$ cat config.mk
export PLATFORM = asap7
export DESIGN_NAME = instr_fetch_queue
export DESIGN_NICKNAME = d
export VERILOG_FILES = /design/src/rtl/fetch_pkg.sv /design/src/rtl/fetch_fifo.sv /design/src/rtl/instr_fetch_queue.sv
export SDC_FILE = /design/constraint.sdc
export NUM_CORES = 1
export LEC_CHECK = 0
export BUFFER_PORTS_ARGS = -buffer_cell BUFx2_ASAP7_75t_R
export CAP_MARGIN = 15
export CORE_ASPECT_RATIO = 2
export CORE_UTILIZATION = 40
export CORNER = TC
export CTS_CLUSTER_SIZE = 24
export DETAILED_ROUTE_END_ITERATION = 10
export GPL_ROUTABILITY_DRIVEN = 0
export PLACE_DENSITY = 0.58
export SETUP_SLACK_MARGIN = 2.0
export SYNTH_ARGS = -nofsm -noshare
export SYNTH_HDL_FRONTEND = slang
export SYNTH_SLANG_ARGS = --single-unit
$ cat constraint.sdc
# times in ps, capacitances in fF
create_clock -name CLK -period 335 [get_ports CLK]
set_input_delay 50.25 -clock CLK [delete_from_list [all_inputs] [get_ports CLK]]
set_output_delay 50.25 -clock CLK [all_outputs]
set_load 5 [all_outputs]
$ cat src/rtl/fetch_pkg.sv
`default_nettype none
// ============================================================================
// fetch_pkg : shared widths, default reset PC and queue entry type
// Rev 1.0
// ============================================================================
package fetch_pkg;

  localparam int ADDR_W      = 32;
  localparam int INSTR_W     = 32;
  localparam int INSTR_BYTES = 4;

  localparam logic [ADDR_W-1:0] RESET_PC_DEFAULT = 32'h0000_0000;

  typedef struct packed {
    logic [INSTR_W-1:0] instr;
    logic [ADDR_W-1:0]  pc;
  } fetch_entry_t;

endpackage
`default_nettype wire

$ cat src/rtl/fetch_fifo.sv
`default_nettype none
// ============================================================================
// fetch_fifo : synchronous FIFO of fetch entries with flush and occupancy
// Rev 1.0
// ============================================================================
module fetch_fifo
  import fetch_pkg::*;
#(
  parameter int DEPTH = 4
) (
  input  logic                       clk,
  input  logic                       rst,
  input  logic                       flush,
  input  logic                       push,
  input  fetch_entry_t               push_data,
  input  logic                       pop,
  output fetch_entry_t               head,
  output logic [$clog2(DEPTH+1)-1:0] count
);

  localparam int PTR_W = $clog2(DEPTH);
  localparam int CNT_W = $clog2(DEPTH+1);

  fetch_entry_t     r_mem [DEPTH];
  logic [PTR_W-1:0] r_rd_ptr;
  logic [PTR_W-1:0] r_wr_ptr;
  logic [CNT_W-1:0] r_count;

  // Pointers wrap naturally because DEPTH is a power of two.
  always_ff @(posedge clk) begin
    if (rst || flush) begin
      r_rd_ptr <= '0;
      r_wr_ptr <= '0;
      r_count  <= '0;
    end else begin
      if (push) r_wr_ptr <= r_wr_ptr + PTR_W'(1);
      if (pop)  r_rd_ptr <= r_rd_ptr + PTR_W'(1);
      case ({push, pop})
        2'b10:   r_count <= r_count + CNT_W'(1);
        2'b01:   r_count <= r_count - CNT_W'(1);
        default: r_count <= r_count;
      endcase
    end
  end

  always_ff @(posedge clk) begin
    if (push && !rst && !flush) r_mem[r_wr_ptr] <= push_data;
  end

  always_ff @(posedge clk) begin
    if (!rst) assert (r_count <= CNT_W'(DEPTH));
  end

  assign head  = r_mem[r_rd_ptr];
  assign count = r_count;

endmodule
`default_nettype wire

$ cat src/rtl/instr_fetch_queue.sv
`default_nettype none
// ============================================================================
// instr_fetch_queue : sequential fetch, credit-limited issue, redirect flush
// Rev 1.0
// ============================================================================
module instr_fetch_queue
  import fetch_pkg::*;
#(
  parameter int                DEPTH    = 4,
  parameter logic [ADDR_W-1:0] RESET_PC = RESET_PC_DEFAULT
) (
  input  logic                       CLK,
  input  logic                       Reset,
  input  logic                       PCWre,
  input  logic                       redirect,
  input  logic [ADDR_W-1:0]          redirect_pc,
  output logic                       imem_req,
  output logic [ADDR_W-1:0]          imem_addr,
  input  logic [INSTR_W-1:0]         imem_instr,
  output logic [INSTR_W-1:0]         instr,
  output logic [ADDR_W-1:0]          instr_pc,
  output logic                       instr_valid,
  input  logic                       instr_ready,
  output logic [$clog2(DEPTH+1)-1:0] count
);

  localparam int CNT_W = $clog2(DEPTH+1);

  logic [ADDR_W-1:0] r_pc;
  logic              r_inflight;
  logic [ADDR_W-1:0] r_inflight_pc;
  logic              r_kill;

  logic [CNT_W:0]    w_used;
  logic              w_push;
  logic              w_pop;
  logic [ADDR_W-1:0] w_redirect_pc;
  fetch_entry_t      w_push_data;
  fetch_entry_t      w_head;

  // The in-flight fetch holds a credit so a return can never overflow the queue.
  assign w_used        = {1'b0, count} + (CNT_W+1)'(r_inflight);
  assign imem_req      = !Reset && PCWre && !redirect && (w_used < (CNT_W+1)'(DEPTH));
  assign imem_addr     = r_pc;
  assign w_redirect_pc = redirect_pc & ~32'h0000_0003;

  always_ff @(posedge CLK) begin
    if (Reset) begin
      r_pc          <= RESET_PC;
      r_inflight    <= 1'b0;
      r_inflight_pc <= '0;
      r_kill        <= 1'b0;
    end else if (redirect) begin
      r_pc       <= w_redirect_pc;
      r_inflight <= 1'b0;
      r_kill     <= r_inflight;
    end else begin
      r_inflight <= imem_req;
      r_kill     <= 1'b0;
      if (imem_req) begin
        r_pc          <= r_pc + ADDR_W'(INSTR_BYTES);
        r_inflight_pc <= r_pc;
      end
    end
  end

  assign w_push            = r_inflight && !r_kill;
  assign w_pop             = instr_valid && instr_ready;
  assign w_push_data.instr = imem_instr;
  assign w_push_data.pc    = r_inflight_pc;

  fetch_fifo #(
    .DEPTH (DEPTH)
  ) u_fifo (
    .clk       (CLK),
    .rst       (Reset),
    .flush     (redirect),
    .push      (w_push),
    .push_data (w_push_data),
    .pop       (w_pop),
    .head      (w_head),
    .count     (count)
  );

  assign instr       = w_head.instr;
  assign instr_pc    = w_head.pc;
  assign instr_valid = (count != '0);

endmodule
`default_nettype wire

$ cat asap7_excerpts/config.mk
# Excerpt of asap7/config.mk
# A value set with ?= is a default, which the design's own settings replace.
export DONT_USE_CELLS          = *x1p*_ASAP7* *xp*_ASAP7*
export DONT_USE_CELLS          += SDF* ICG*
export MIN_ROUTING_LAYER       ?= M2
export MIN_CLK_ROUTING_LAYER   ?= M4
export MAX_ROUTING_LAYER       ?= M7
$ cat asap7_excerpts/tech.lef
# Excerpt of asap7/lef/asap7_tech_1x_201209.lef
LAYER M2
  TYPE ROUTING ;
  DIRECTION HORIZONTAL ;
  WIDTH 0.018 ;
  PITCH 0.045 0.036 ;
END M2
LAYER M3
  TYPE ROUTING ;
  DIRECTION VERTICAL ;
  PITCH 0.036 ;
  WIDTH 0.018 ;
END M3
LAYER M4
  TYPE ROUTING ;
  DIRECTION HORIZONTAL ;
  PITCH 0.048 ;
  WIDTH 0.024 ;
END M4
LAYER M5
  TYPE ROUTING ;
  DIRECTION VERTICAL ;
  PITCH 0.048 ;
  WIDTH 0.024 ;
END M5
LAYER M6
  TYPE ROUTING ;
  DIRECTION HORIZONTAL ;
  PITCH 0.064 ;
  WIDTH 0.032 ;
END M6
LAYER M7
  TYPE ROUTING ;
  DIRECTION VERTICAL ;
  PITCH 0.064 ;
  WIDTH 0.032 ;
  TYPE ROUTING ;
  DIRECTION VERTICAL ;
END M7
# Excerpt of asap7/lef/asap7sc7p5t_28_R_1x_220121a.lef
SITE asap7sc7p5t
  CLASS CORE ;
  SIZE 0.054 BY 0.270 ;
END asap7sc7p5t
$ cat asap7_excerpts/setRC.tcl
# Excerpt of asap7/setRC.tcl
# kohm/um and fF/um, for estimates until the routed wires are extracted.
set_layer_rc -layer M2 -resistance 4.62311E-02 -capacitance 1.84542E-01
set_layer_rc -layer M3 -resistance 3.63251E-02 -capacitance 1.53955E-01
set_layer_rc -layer M4 -resistance 2.03083E-02 -capacitance 1.89434E-01
set_layer_rc -layer M5 -resistance 1.93005E-02 -capacitance 1.71593E-01
set_layer_rc -layer M6 -resistance 1.18619E-02 -capacitance 1.76146E-01
set_layer_rc -layer M7 -resistance 1.25311E-02 -capacitance 1.47030E-01
set_wire_rc -signal -resistance 3.23151E-02 -capacitance 1.73323E-01
set_wire_rc -clock -resistance 5.13971E-02 -capacitance 1.44549E-01
$ cat asap7_excerpts/cells.lib
/* Parts of the Liberty data used for synthesis and timing (excerpt, values as in the source).
   Cells: for some kinds of gate, the type with the most instances after synthesis (run 1). Some
   cells of the worst setup path after layout (run 1) are included. Some of that path's arcs have
   their delay table, with only the index points near the path's slews and loads. Where several
   tables fit an arc's edges, the slowest sets its delay; tables that set no delay on this path are
   left out. All files have the units and conditions of the first. Everything else is left out. */
/* asap7/lib/NLDM/asap7sc7p5t_AO_RVT_TT_nldm_211120.lib.gz */
library (asap7sc7p5t_AO_RVT_TT_nldm_211120) {
  delay_model : table_lookup;
  capacitive_load_unit (1,ff);
  leakage_power_unit : "1pW";
  time_unit : "1ps";
  voltage_unit : "1V";
  nom_temperature : 25;
  nom_voltage : 0.7;
  operating_conditions (PVT_0P7V_25C) {
    process : 1;
    temperature : 25;
    voltage : 0.7;
  }
  lu_table_template (delay_template_7x7_x1) {
    variable_1 : input_net_transition;
    variable_2 : total_output_net_capacitance;
  }
  cell (AO21x1_ASAP7_75t_R) {
    area : 0.08748;
    leakage_power () {
      value : 121.333;
    }
    pin (Y) {
      direction : output;
      function : "(A1 * A2) + (B)";
      timing () {
        related_pin : "B";
        timing_sense : positive_unate;
        timing_type : combinational;
        when : "(!A1 * A2)";
        cell_fall (delay_template_7x7_x1) {
          index_1 ("10, 20");
          index_2 ("0.72, 1.44");
          values ( \
            "22.0584, 25.1099", \
            "24.6174, 27.6486" \
          );
        }
      }
    }
    pin (A1) {
      direction : input;
      capacitance : 0.556025;
    }
    pin (A2) {
      direction : input;
      capacitance : 0.57002;
    }
    pin (B) {
      direction : input;
      capacitance : 0.570737;
    }
  }
}
/* asap7/lib/NLDM/asap7sc7p5t_INVBUF_RVT_TT_nldm_220122.lib.gz */
library (asap7sc7p5t_INVBUF_RVT_TT_nldm_211120) {
  lu_table_template (delay_template_7x7_x1) {
    variable_1 : input_net_transition;
    variable_2 : total_output_net_capacitance;
  }
  cell (BUFx24_ASAP7_75t_R) {
    area : 0.4374;
    pin (Y) {
      direction : output;
      function : "A";
      timing () {
        related_pin : "A";
        timing_sense : positive_unate;
        timing_type : combinational;
        cell_fall (delay_template_7x7_x1) {
          index_1 ("5, 10, 20");
          index_2 ("23.04, 46.08, 92.16");
          values ( \
            "27.6257, 32.8015, 41.7679", \
            "29.5122, 34.6494, 43.577", \
            "33.0749, 38.2496, 47.2274" \
          );
        }
      }
    }
    pin (A) {
      direction : input;
      capacitance : 2.35026;
    }
  }
  cell (BUFx6f_ASAP7_75t_R) {
    area : 0.1458;
    pin (Y) {
      direction : output;
      function : "A";
      timing () {
        related_pin : "A";
        timing_sense : positive_unate;
        timing_type : combinational;
        cell_fall (delay_template_7x7_x1) {
          index_1 ("20, 40");
          index_2 ("2.88, 5.76");
          values ( \
            "21.2604, 23.4789", \
            "27.2737, 29.6023" \
          );
        }
      }
    }
    pin (A) {
      direction : input;
      capacitance : 1.20287;
    }
  }
  cell (INVx1_ASAP7_75t_R) {
    area : 0.04374;
    leakage_power () {
      value : 51.1588;
    }
    pin (Y) {
      direction : output;
      function : "!A";
    }
    pin (A) {
      direction : input;
      capacitance : 0.619928;
    }
  }
}
/* asap7/lib/NLDM/asap7sc7p5t_OA_RVT_TT_nldm_211120.lib.gz */
library (asap7sc7p5t_OA_RVT_TT_nldm_211120) {
  lu_table_template (delay_template_7x7_x1) {
    variable_1 : input_net_transition;
    variable_2 : total_output_net_capacitance;
  }
  cell (OA211x2_ASAP7_75t_R) {
    area : 0.11664;
    pin (Y) {
      direction : output;
      function : "(A1 * B * C) + (A2 * B * C)";
      timing () {
        related_pin : "A1";
        timing_sense : positive_unate;
        timing_type : combinational;
        cell_fall (delay_template_7x7_x1) {
          index_1 ("80, 160");
          index_2 ("1.44, 2.88");
          values ( \
            "48.3965, 52.5205", \
            "60.8467, 65.2466" \
          );
        }
      }
    }
    pin (A1) {
      direction : input;
      capacitance : 0.488092;
    }
    pin (A2) {
      direction : input;
      capacitance : 0.516908;
    }
    pin (B) {
      direction : input;
      capacitance : 0.393812;
    }
    pin (C) {
      direction : input;
      capacitance : 0.404454;
    }
  }
}
/* asap7/lib/NLDM/asap7sc7p5t_SEQ_RVT_TT_nldm_220123.lib */
library (asap7sc7p5t_SEQ_RVT_TT_nldm_220123) {
  lu_table_template (delay_template_7x7) {
    variable_1 : input_net_transition;
    variable_2 : total_output_net_capacitance;
  }
  cell (DFFHQNx1_ASAP7_75t_R) {
    area : 0.2916;
    leakage_power () {
      value : 229.737;
    }
    pin (QN) {
      direction : output;
      function : "IQN";
    }
    pin (CLK) {
      direction : input;
      capacitance : 0.474736;
    }
    pin (D) {
      direction : input;
      capacitance : 0.558822;
    }
    ff (IQN,IQNN) {
      clocked_on : "CLK";
      next_state : "!D";
    }
  }
  cell (DFFHQNx3_ASAP7_75t_R) {
    area : 0.32076;
    pin (QN) {
      direction : output;
      function : "IQN";
      timing () {
        related_pin : "CLK";
        timing_sense : non_unate;
        timing_type : rising_edge;
        cell_fall (delay_template_7x7) {
          index_1 ("10, 20");
          index_2 ("2.88, 5.76, 11.52");
          values ( \
            "72.3184, 80.1993, 92.085", \
            "75.6469, 83.527, 95.4134" \
          );
        }
      }
    }
    pin (CLK) {
      direction : input;
      capacitance : 0.475262;
    }
    pin (D) {
      direction : input;
      capacitance : 0.55868;
    }
    ff (IQN,IQNN) {
      clocked_on : "CLK";
      next_state : "!D";
    }
  }
}
/* asap7/lib/NLDM/asap7sc7p5t_SIMPLE_RVT_TT_nldm_211120.lib.gz */
library (asap7sc7p5t_SIMPLE_RVT_TT_nldm_211120) {
  cell (NAND2x1_ASAP7_75t_R) {
    area : 0.08748;
    leakage_power () {
      value : 91.2355;
    }
    pin (Y) {
      direction : output;
      function : "(!A) + (!B)";
    }
    pin (A) {
      direction : input;
      capacitance : 0.990183;
    }
    pin (B) {
      direction : input;
      capacitance : 0.990331;
    }
  }
}
# Use of the excerpt's cells after synthesis (run 1)
# synth_cell_usage
cell	n	area_um2
DFFHQNx1	319	93.020
AO21x1	274	23.970
INVx1	196	8.573
NAND2x1	179	15.659
OA211x2	91	10.614
BUFx6f	2	0.292
other types (28)	662	61.557
all cells	1723	213.684

# Slew, load and delay along the final worst setup path (run 1)
# Extracted parasitics: loads include the wires, and delays are computed at the effective capacitance, not at the whole load.
# layout_path_start
kind	reg2out
launch_clk_at_ps	85.1
# layout_arcs
cell	arc	edges	wire_delay_in_ps	in_slew_ps	load_fF	cell_delay_ps	out_arrival_ps
DFFHQNx3	CLK -> QN	rise -> fall	0.0	17.1	5.06	80.4	165.6
BUFx6f	A -> Y	fall -> fall	0.5	38.7	4.75	28.3	194.4
BUFx24	A -> Y	fall -> fall	0.2	11.3	44.53	28.4	223.0
OA211x2	A1 -> Y	fall -> fall	24.8	81.5	0.71	46.5	294.4
AO21x1	B -> Y	fall -> fall	0.1	12.9	0.92	23.6	318.0
BUFx3	A -> Y	fall -> fall	0.1	13.9	5.11	24.7	342.8
# layout_capture
arrival_ps	343.2
t_required_ps	284.8
slack_ps	-58.5

==> results.rst, run 1 <==
.. list-table::
   :header-rows: 1

   * - Metric
     - Value
   * - Result of the run
     - complete, but fails checks
   * - Failing checks
     - negative setup slack
   * - Port Buffer Count
     - between 150 and 200
   * - Clk sinks
     - 319
   * - Post-route cell area
     - 247 µm²
   * - Overall routing resource usage
     - 8.96%
   * - Count of final max-slew check failures
     - 0
   * - Antenna Violating Nets Remaining
     - 0
   * - Maximum number of pins on one net before global-route repair
     - 95
   * - Leak
     - 0.259 µW
   * - Starting density of the core
     - 40.4%
   * - Critical Path Sink Type
     - output port
   * - Warning count from the yosys run
     - 1
   * - Type of the tightest min-delay check
     - in -> reg
   * - Post-layout total power
     - 2570 µW
   * - Crit path required time
     - 285 ps
   * - Routed wire length on M3
     - 2.56 mm
   * - Synthesized area divided by synthesized cell count
     - 0.124 µm²
   * - Least-Margin Pin Slew
     - 162 ps
   * - Top Ports
     - 170
   * - Number of buffers created by CTS
     - 17
   * - Final count of hold timing violations
     - 0
   * - Post-detailed-route via-to-cell ratio
     - 6.88
   * - Number of H-tree levels
     - 1
   * - First DRT Iteration DRCs
     - 274
   * - Number of nets in the layout
     - 1976
   * - Main synth FF type
     - DFFHQNx1
   * - Number of endpoints failing setup at the final stage
     - 62
   * - Wire per inst
     - 2.25 µm
   * - Via Count
     - 14800
   * - Clock latency of the later-clocked register in the worst-skew pair
     - 88 ps
   * - Post-route non-filler standard cell count
     - around 2200
   * - # placed instances
     - 2054
   * - Ratio of cells with drive above 1 in the final layout
     - 35.5%
   * - Setup skew after layout
     - 10.2 ps
   * - Share of async-settable or async-resettable flops after synthesis
     - 0%
   * - CP Class
     - reg -> out
   * - Cell count after synthesis
     - 1723
   * - Root buffer cell
     - BUFx8
   * - Data arrival, critical path
     - approximately 340 ps
   * - Most common library cell in the layout ignoring fill and taps
     - DFFHQNx1
   * - First-pass GRT wire length
     - 7.45 mm
   * - Post-detailed-placement half-perimeter wirelength
     - 3.03 mm
   * - Most used cells in the layout excluding fill and tap cells
     - 317 x DFFHQNx1, 274 x AO21x1, 194 x INVx1
   * - VDD IR-drop max
     - 0.00794 V
   * - Crit path setup slack, layout
     - -58.5 ps
   * - DRC violations left
     - 0
   * - Minimum clock period
     - 393 ps
   * - Number of maximum-capacitance violations
     - 0
   * - Number of library cell types mapped by synthesis
     - 34
   * - Crit path max-delay cell type
     - DFFHQNx3
   * - Area growth, synth to finish
     - 15.6%
   * - Worst-path fanout max
     - between 40 and 50
   * - Placed inst area
     - 230 µm²
   * - Worst Setup Start Kind
     - flop
   * - Inserted Diodes
     - 0
   * - Vias in the first global route
     - about 14000
   * - TritonCTS clock tree
     - done
   * - List of cells traversed by the critical path
     - BUFx6f, BUFx24, OA211x2, AO21x1, BUFx3
   * - Fill cell total of the finished layout
     - 2763
   * - Height of the chip
     - 34.7 µm
   * - Detailed-router iteration count before antenna repair
     - 4
   * - Die Area
     - 636 µm²
   * - RSZ-0062 raised after global routing
     - true
   * - Cell row count
     - 120
   * - Amount of wire on M4 after detailed routing
     - approximately 330 µm
   * - Sequential-to-total area share from yosys stat
     - 43.5%
   * - Core Region
     - 528 µm²
   * - Peak clock frequency supported by timing
     - 2540 MHz
   * - Overflow after GRT
     - 0
   * - Max-slew headroom at the worst pin
     - 49.3%
   * - Synthesized area
     - 214 µm²
   * - Critical Path Max Stage Delay
     - 80 ps
   * - Die Width
     - about 18 µm
   * - Register bit total from synthesis
     - 319
   * - Clock-pin slew on the worst setup and hold paths
     - 18 ps
   * - Max clock buf depth
     - 3
   * - Routed length on M2
     - 1.85 mm
   * - Final Routed Wirelength
     - 4.85 mm
   * - Slack of the worst reg-to-reg path
     - 6 ps
   * - Areal power density over the cells
     - 10400 nW/µm²
   * - Final period utilization
     - 117%
per-layer routing:
layer / vias up / part of all wire (%) / track usage [%]
M7: - / 0 / 0
M6: 0 / 0 / 0
M5: 0 / 2.2 / 1.68
M4: 80 / 6.9 / 1.89
M3: 611 / 53 / 20.4
M2: 8106 / 38 / 19.1
M1: 6003 / - / -
layout make-up:
type,instances,area (µm²),area share (%)
sequential,319,93.1,37.7
tap,240,7.00,2.83
clock inverter,1,0.0729,0.0295
timing repair buffer,289,28.6,11.6
clock buffer,23,5.95,2.41
multi-input combinational,1080,103,41.9
inverter,196,8.60,3.48
tie,4,0.175,0.0709
report_power, final:
part	total (µW)	internal [µW]	switching, µW	leakage, µW
clock	747	372	375	0.00922
sequential	1300	1250	46.5	0.0704
combinational	526	260	265	0.179
logic make-up after synthesis:
kind of cell / share of synthesized area, %
flip-flops: 43.5
other: 0.0205
buffers and inverters: 8.46
AO/OA/AOI/OAI: 26.1
XOR/XNOR: 0.532
AND/OR/NAND/NOR: 21.4
per-stage QoR:
| step | worst slack (ps) | utilization, % | TNS [ps] | hold WS (ps) |
|---|---|---|---|---|
| finish | -58.5 | 46.7 | -2151 | 5.19 |
| global route | -69.7 | 46.7 | -2910 | 1.27 |
| CTS | -40.8 | 46.5 | -2134 | 0.441 |
| detailed placement | 29.8 | 43.6 | 0 | 54.9 |
| global placement | 31.2 | 43.6 | 0 | 54.4 |
| floorplan | 45.0 | - | 0 | 53.4 |
cells in the mapped netlist (15+ instances only):
master,number,area (µm²)
DFFHQNx1,319,93.0
AO21x1,274,24.0
INVx1,196,8.57
NAND2x1,179,15.7
NOR2x1,143,12.5
BUFx2,120,8.75
AND2x2,119,10.4
OA21x2,112,11.4
OA211x2,91,10.6
AOI21x1,49,5.72
AO32x1,20,2.33
OR4x1,17,1.74
OR3x1,16,1.40
OR2x2,15,1.31
flip-flops by register name, indices dropped and copies added, names as in the netlist, named ones only:
name,flops
imem_addr,30
u_fifo.r_wr_ptr,2
u_fifo.r_mem,248
u_fifo.r_rd_ptr,2
r_kill,1
r_inflight,1
u_fifo.count,3
r_inflight_pc,30
what timing repair did:
item	in CTS	in global routing
gates resized for setup	112	10
cloned	11	1
endpoints found under the setup margin	63	63
setup buffers	8	3
pin swaps	33	2
hold buffers	51	0
hold endpoints to repair	82	0
worst max-delay path, delay by kind of cell (launching register included):
family / cells / cell delay (ps)
AO/OA/AOI/OAI: 2 / 70
buffers and inverters: 3 / 81
flip-flops: 1 / 80
path summary, 6_finish.rpt:
kind	start	to	depth (start not counted)
max reg2reg	r_inflight	u_fifo.r_mem[2][35]	8
min reg2reg	u_fifo.r_mem[2][12]	u_fifo.r_mem[2][12]	1
max	flop	instr[23]	5
min	redirect_pc[15]	imem_addr[15]	3
Note: power is estimated with default switching activity, not from simulation.
==> run 2: changes to the inputs <==
Settings changed: GPL_TIMING_DRIVEN set to 0, HOLD_SLACK_MARGIN set to 6.0.
==> results.rst, run 2 (synthesis results as in run 1) <==
.. list-table::
   :header-rows: 1

   * - Metric
     - Value
   * - Clock latency of the later-clocked register in the worst-skew pair
     - 89 ps (about the same)
   * - Max clock buf depth
     - 3 (unchanged)
   * - Max reg flops
     - 248 (unchanged)
   * - Worst-path fanout max
     - 7 (-85%)
   * - First-pass GRT wire length
     - 8.17 mm (+9.7%)
   * - Amount of wire on M4 after detailed routing
     - 371 µm (+12%)
   * - Most common library cell in the layout ignoring fill and taps
     - DFFHQNx1
   * - Number of endpoints failing setup at the final stage
     - 63 (+1.6%)
   * - Height of the chip
     - 34.7 µm (unchanged)
   * - Maximum number of pins on one net before global-route repair
     - 25 (-74%)
   * - Number of buffers created by CTS
     - 18 (+1)
   * - Inserted Diodes
     - 0 (unchanged)
   * - Type of the tightest min-delay check
     - in -> reg
   * - Slack of the worst reg-to-reg path
     - 10 ps (+4 ps)
   * - Most flop-heavy register
     - u_fifo.r_mem
   * - RSZ-0062 raised after global routing
     - true
   * - Worst r2r path cells
     - 7 (-1)
   * - Clock-pin slew on the worst setup and hold paths
     - 19 ps (about the same)
   * - Switching power total
     - 723 µW (+5.3%)
   * - Leak
     - 0.262 µW (+1.1%)
   * - Max-slew headroom at the worst pin
     - 77.6% (+28 points)
   * - Number of H-tree levels
     - 1 (unchanged)
   * - Most used cells in the layout excluding fill and tap cells
     - 317 x DFFHQNx1, 301 x BUFx2, 274 x AO21x1
   * - VDD IR-drop max
     - 0.00725 V (-8.7%)
   * - Port Buffer Count
     - 162 (-0.61%)
   * - Routed wire length on M3
     - 3.04 mm (+19%)
   * - Relative contribution of combinational cells to total power
     - 20.1% (-0.3 points)
   * - Post-detailed-placement half-perimeter wirelength
     - 3.97 mm (+31%)
   * - Cell row count
     - 120 (unchanged)
   * - Clk sinks
     - 319 (unchanged)
   * - Areal power density over the cells
     - 10500 nW/µm² (+0.57%)
   * - Starting density of the core
     - 40.4% (unchanged)
   * - Worst Setup Start Kind
     - flop
   * - Crit Reg-Reg Endpoint
     - imem_addr[20]
   * - Worst hold endpoint
     - u_fifo.count[2]
   * - Number of maximum-capacitance violations
     - 0 (unchanged)
   * - Die Area
     - 636 µm² (unchanged)
   * - Top Ports
     - 170 (unchanged)
   * - Detailed-router iteration count before antenna repair
     - 4 (unchanged)
   * - Count of final max-slew check failures
     - 0 (unchanged)
   * - R2R Path Start
     - imem_addr[4]
   * - Core Region
     - 528 µm² (unchanged)
   * - Ratio of cells with drive above 1 in the final layout
     - 38.7% (+3.2 points)
   * - CP Class
     - reg -> out
   * - Least-Margin Pin Slew
     - 71.8 ps (-90.5 ps)
   * - Top routing layer in use
     - M5
   * - Clock share of power
     - 30.8% (+1.8 points)
   * - Internal power
     - 1920 µW (+2.1%)
   * - Post-route cell area
     - 253 µm² (+2.3%)
   * - Peak clock frequency supported by timing
     - 2710 MHz (+6.5%)
   * - Part of the total power dissipated in sequential elements
     - 49.1% (-1.4 points)
   * - Switching part of the total power
     - 27.3% (+0.61 points)
   * - Data arrival, critical path
     - 319 ps (-24 ps)
   * - Crit path required time
     - 285 ps (about the same)
   * - Root buffer cell
     - BUFx8
   * - Setup TNS
     - -1735 ps (+416 ps)
   * - Final count of hold timing violations
     - 0 (unchanged)
   * - Final Routed Wirelength
     - 5.47 mm (+13%)
   * - Antenna Violating Nets Remaining
     - 0 (unchanged)
   * - Worst hold start
     - instr_ready
   * - Crit path setup slack, layout
     - -34.5 ps (+24.0 ps)
   * - Cell depth of the worst hold path
     - 4 (+1)
   * - Final period utilization
     - 110% (-7.2 points)
   * - TritonCTS clock tree
     - done
   * - Setup skew after layout
     - 8.23 ps (-1.98 ps)
   * - First DRT Iteration DRCs
     - 282 (+2.9%)
   * - Worst slack at placement
     - -20.4 ps (-50.2 ps)
   * - DRC violations left
     - 0 (unchanged)
   * - Routed length on M2
     - 1.95 mm (+5.2%)
   * - Wire per inst
     - 2.41 µm (+6.9%)
   * - Vias in the first global route
     - 14929 (+5.6%)
   * - Overall routing resource usage
     - 10.1% (+1.1 points)
   * - Overflow after GRT
     - 0 (unchanged)
   * - Minimum clock period
     - 370 ps (-24.0 ps)
   * - Result of the run
     - complete, but fails checks
   * - Placed inst area
     - 233 µm² (+1.1%)
   * - Post-detailed-route via-to-cell ratio
     - 6.89 (+0.19%)
   * - Final core occ
     - 47.8% (+1.1 points)
   * - Via Count
     - 15641 (+5.7%)
   * - Number of nets in the layout
     - 2089 (+5.7%)
   * - Area growth, synth to finish
     - 18.3%
   * - Die Width
     - 18.3 µm (unchanged)
   * - Failing checks
     - negative setup slack
   * - Critical Path Sink Type
     - output port
## run 2: worst max path at each step
stage / slack, ps / endpoint
after floorplan: 45 / r_inflight_pc[14]
after global placement: -19 / imem_req
after detailed placement: -20 / imem_req
after CTS: -35 / instr_pc[29]
after global routing: -45 / instr[15]
final: -35 / instr_pc[29]
## run 2: power groups by stage
stage | combinational [µW] | clock, µW | sequential [µW]
after floorplan | 374 | 0 | 1330
after global placement | 491 | 0 | 1340
after detailed placement | 494 | 0 | 1340
after CTS | 530 | 824 | 1300
after global routing | 555 | 853 | 1300
final | 531 | 816 | 1300
## run 2: cell type report
class | count | area (µm²)
fillers | 2807 | 276
multi-input cells | 1080 | 103
flip-flops and latches | 319 | 93.0
repair buffers | 275 | 21.3
plain buffers | 126 | 12.7
inverters | 196 | 8.66
well taps | 240 | 7.00
clock buffers | 27 | 6.55
clock inverters | 3 | 0.583
tie cells | 4 | 0.175
## run 2: critical path, stage by stage, from the launching register on
cell      delay, ps
DFFHQNx1         55
BUFx6f           24
BUFx12f          20
BUFx12f          23
NAND2x1           8
OA211x2          34
AO21x1           28
BUFx3            27
## run 2: through the flow
| stage | power, µW | cells | hold slack, ps |
|---|---|---|---|
| 2_1_floorplan | 1710 | 1726 | 53.4 |
| 3_3_place_gp | 1830 | 2128 | 54.4 |
| 3_5_place_dp | 1830 | 2128 | 54.9 |
| 4_1_cts | 2660 | 2259 | 7.21 |
| 5_1_grt | 2710 | 2270 | 8.99 |
| 6_report | 2650 | 2270 | 13.1 |
## run 2: timing repair
item                                    CTS  global route
setup buffers                             3            10
hold buffers                             96             0
cloned                                    3             1
endpoints found under the hold margin   158             0
endpoints found under the setup margin   76           107
gates resized for setup                 146            20
pin swaps                                 1             3
## run 2: routing by layer
layer | vias to the layer above | track usage, %
M1 | 6233 | -
M6 | 0 | 0
M7 | - | 0
M2 | 8544 | 20.3
M5 | 0 | 1.62
M4 | 90 | 1.88
M3 | 774 | 24.3
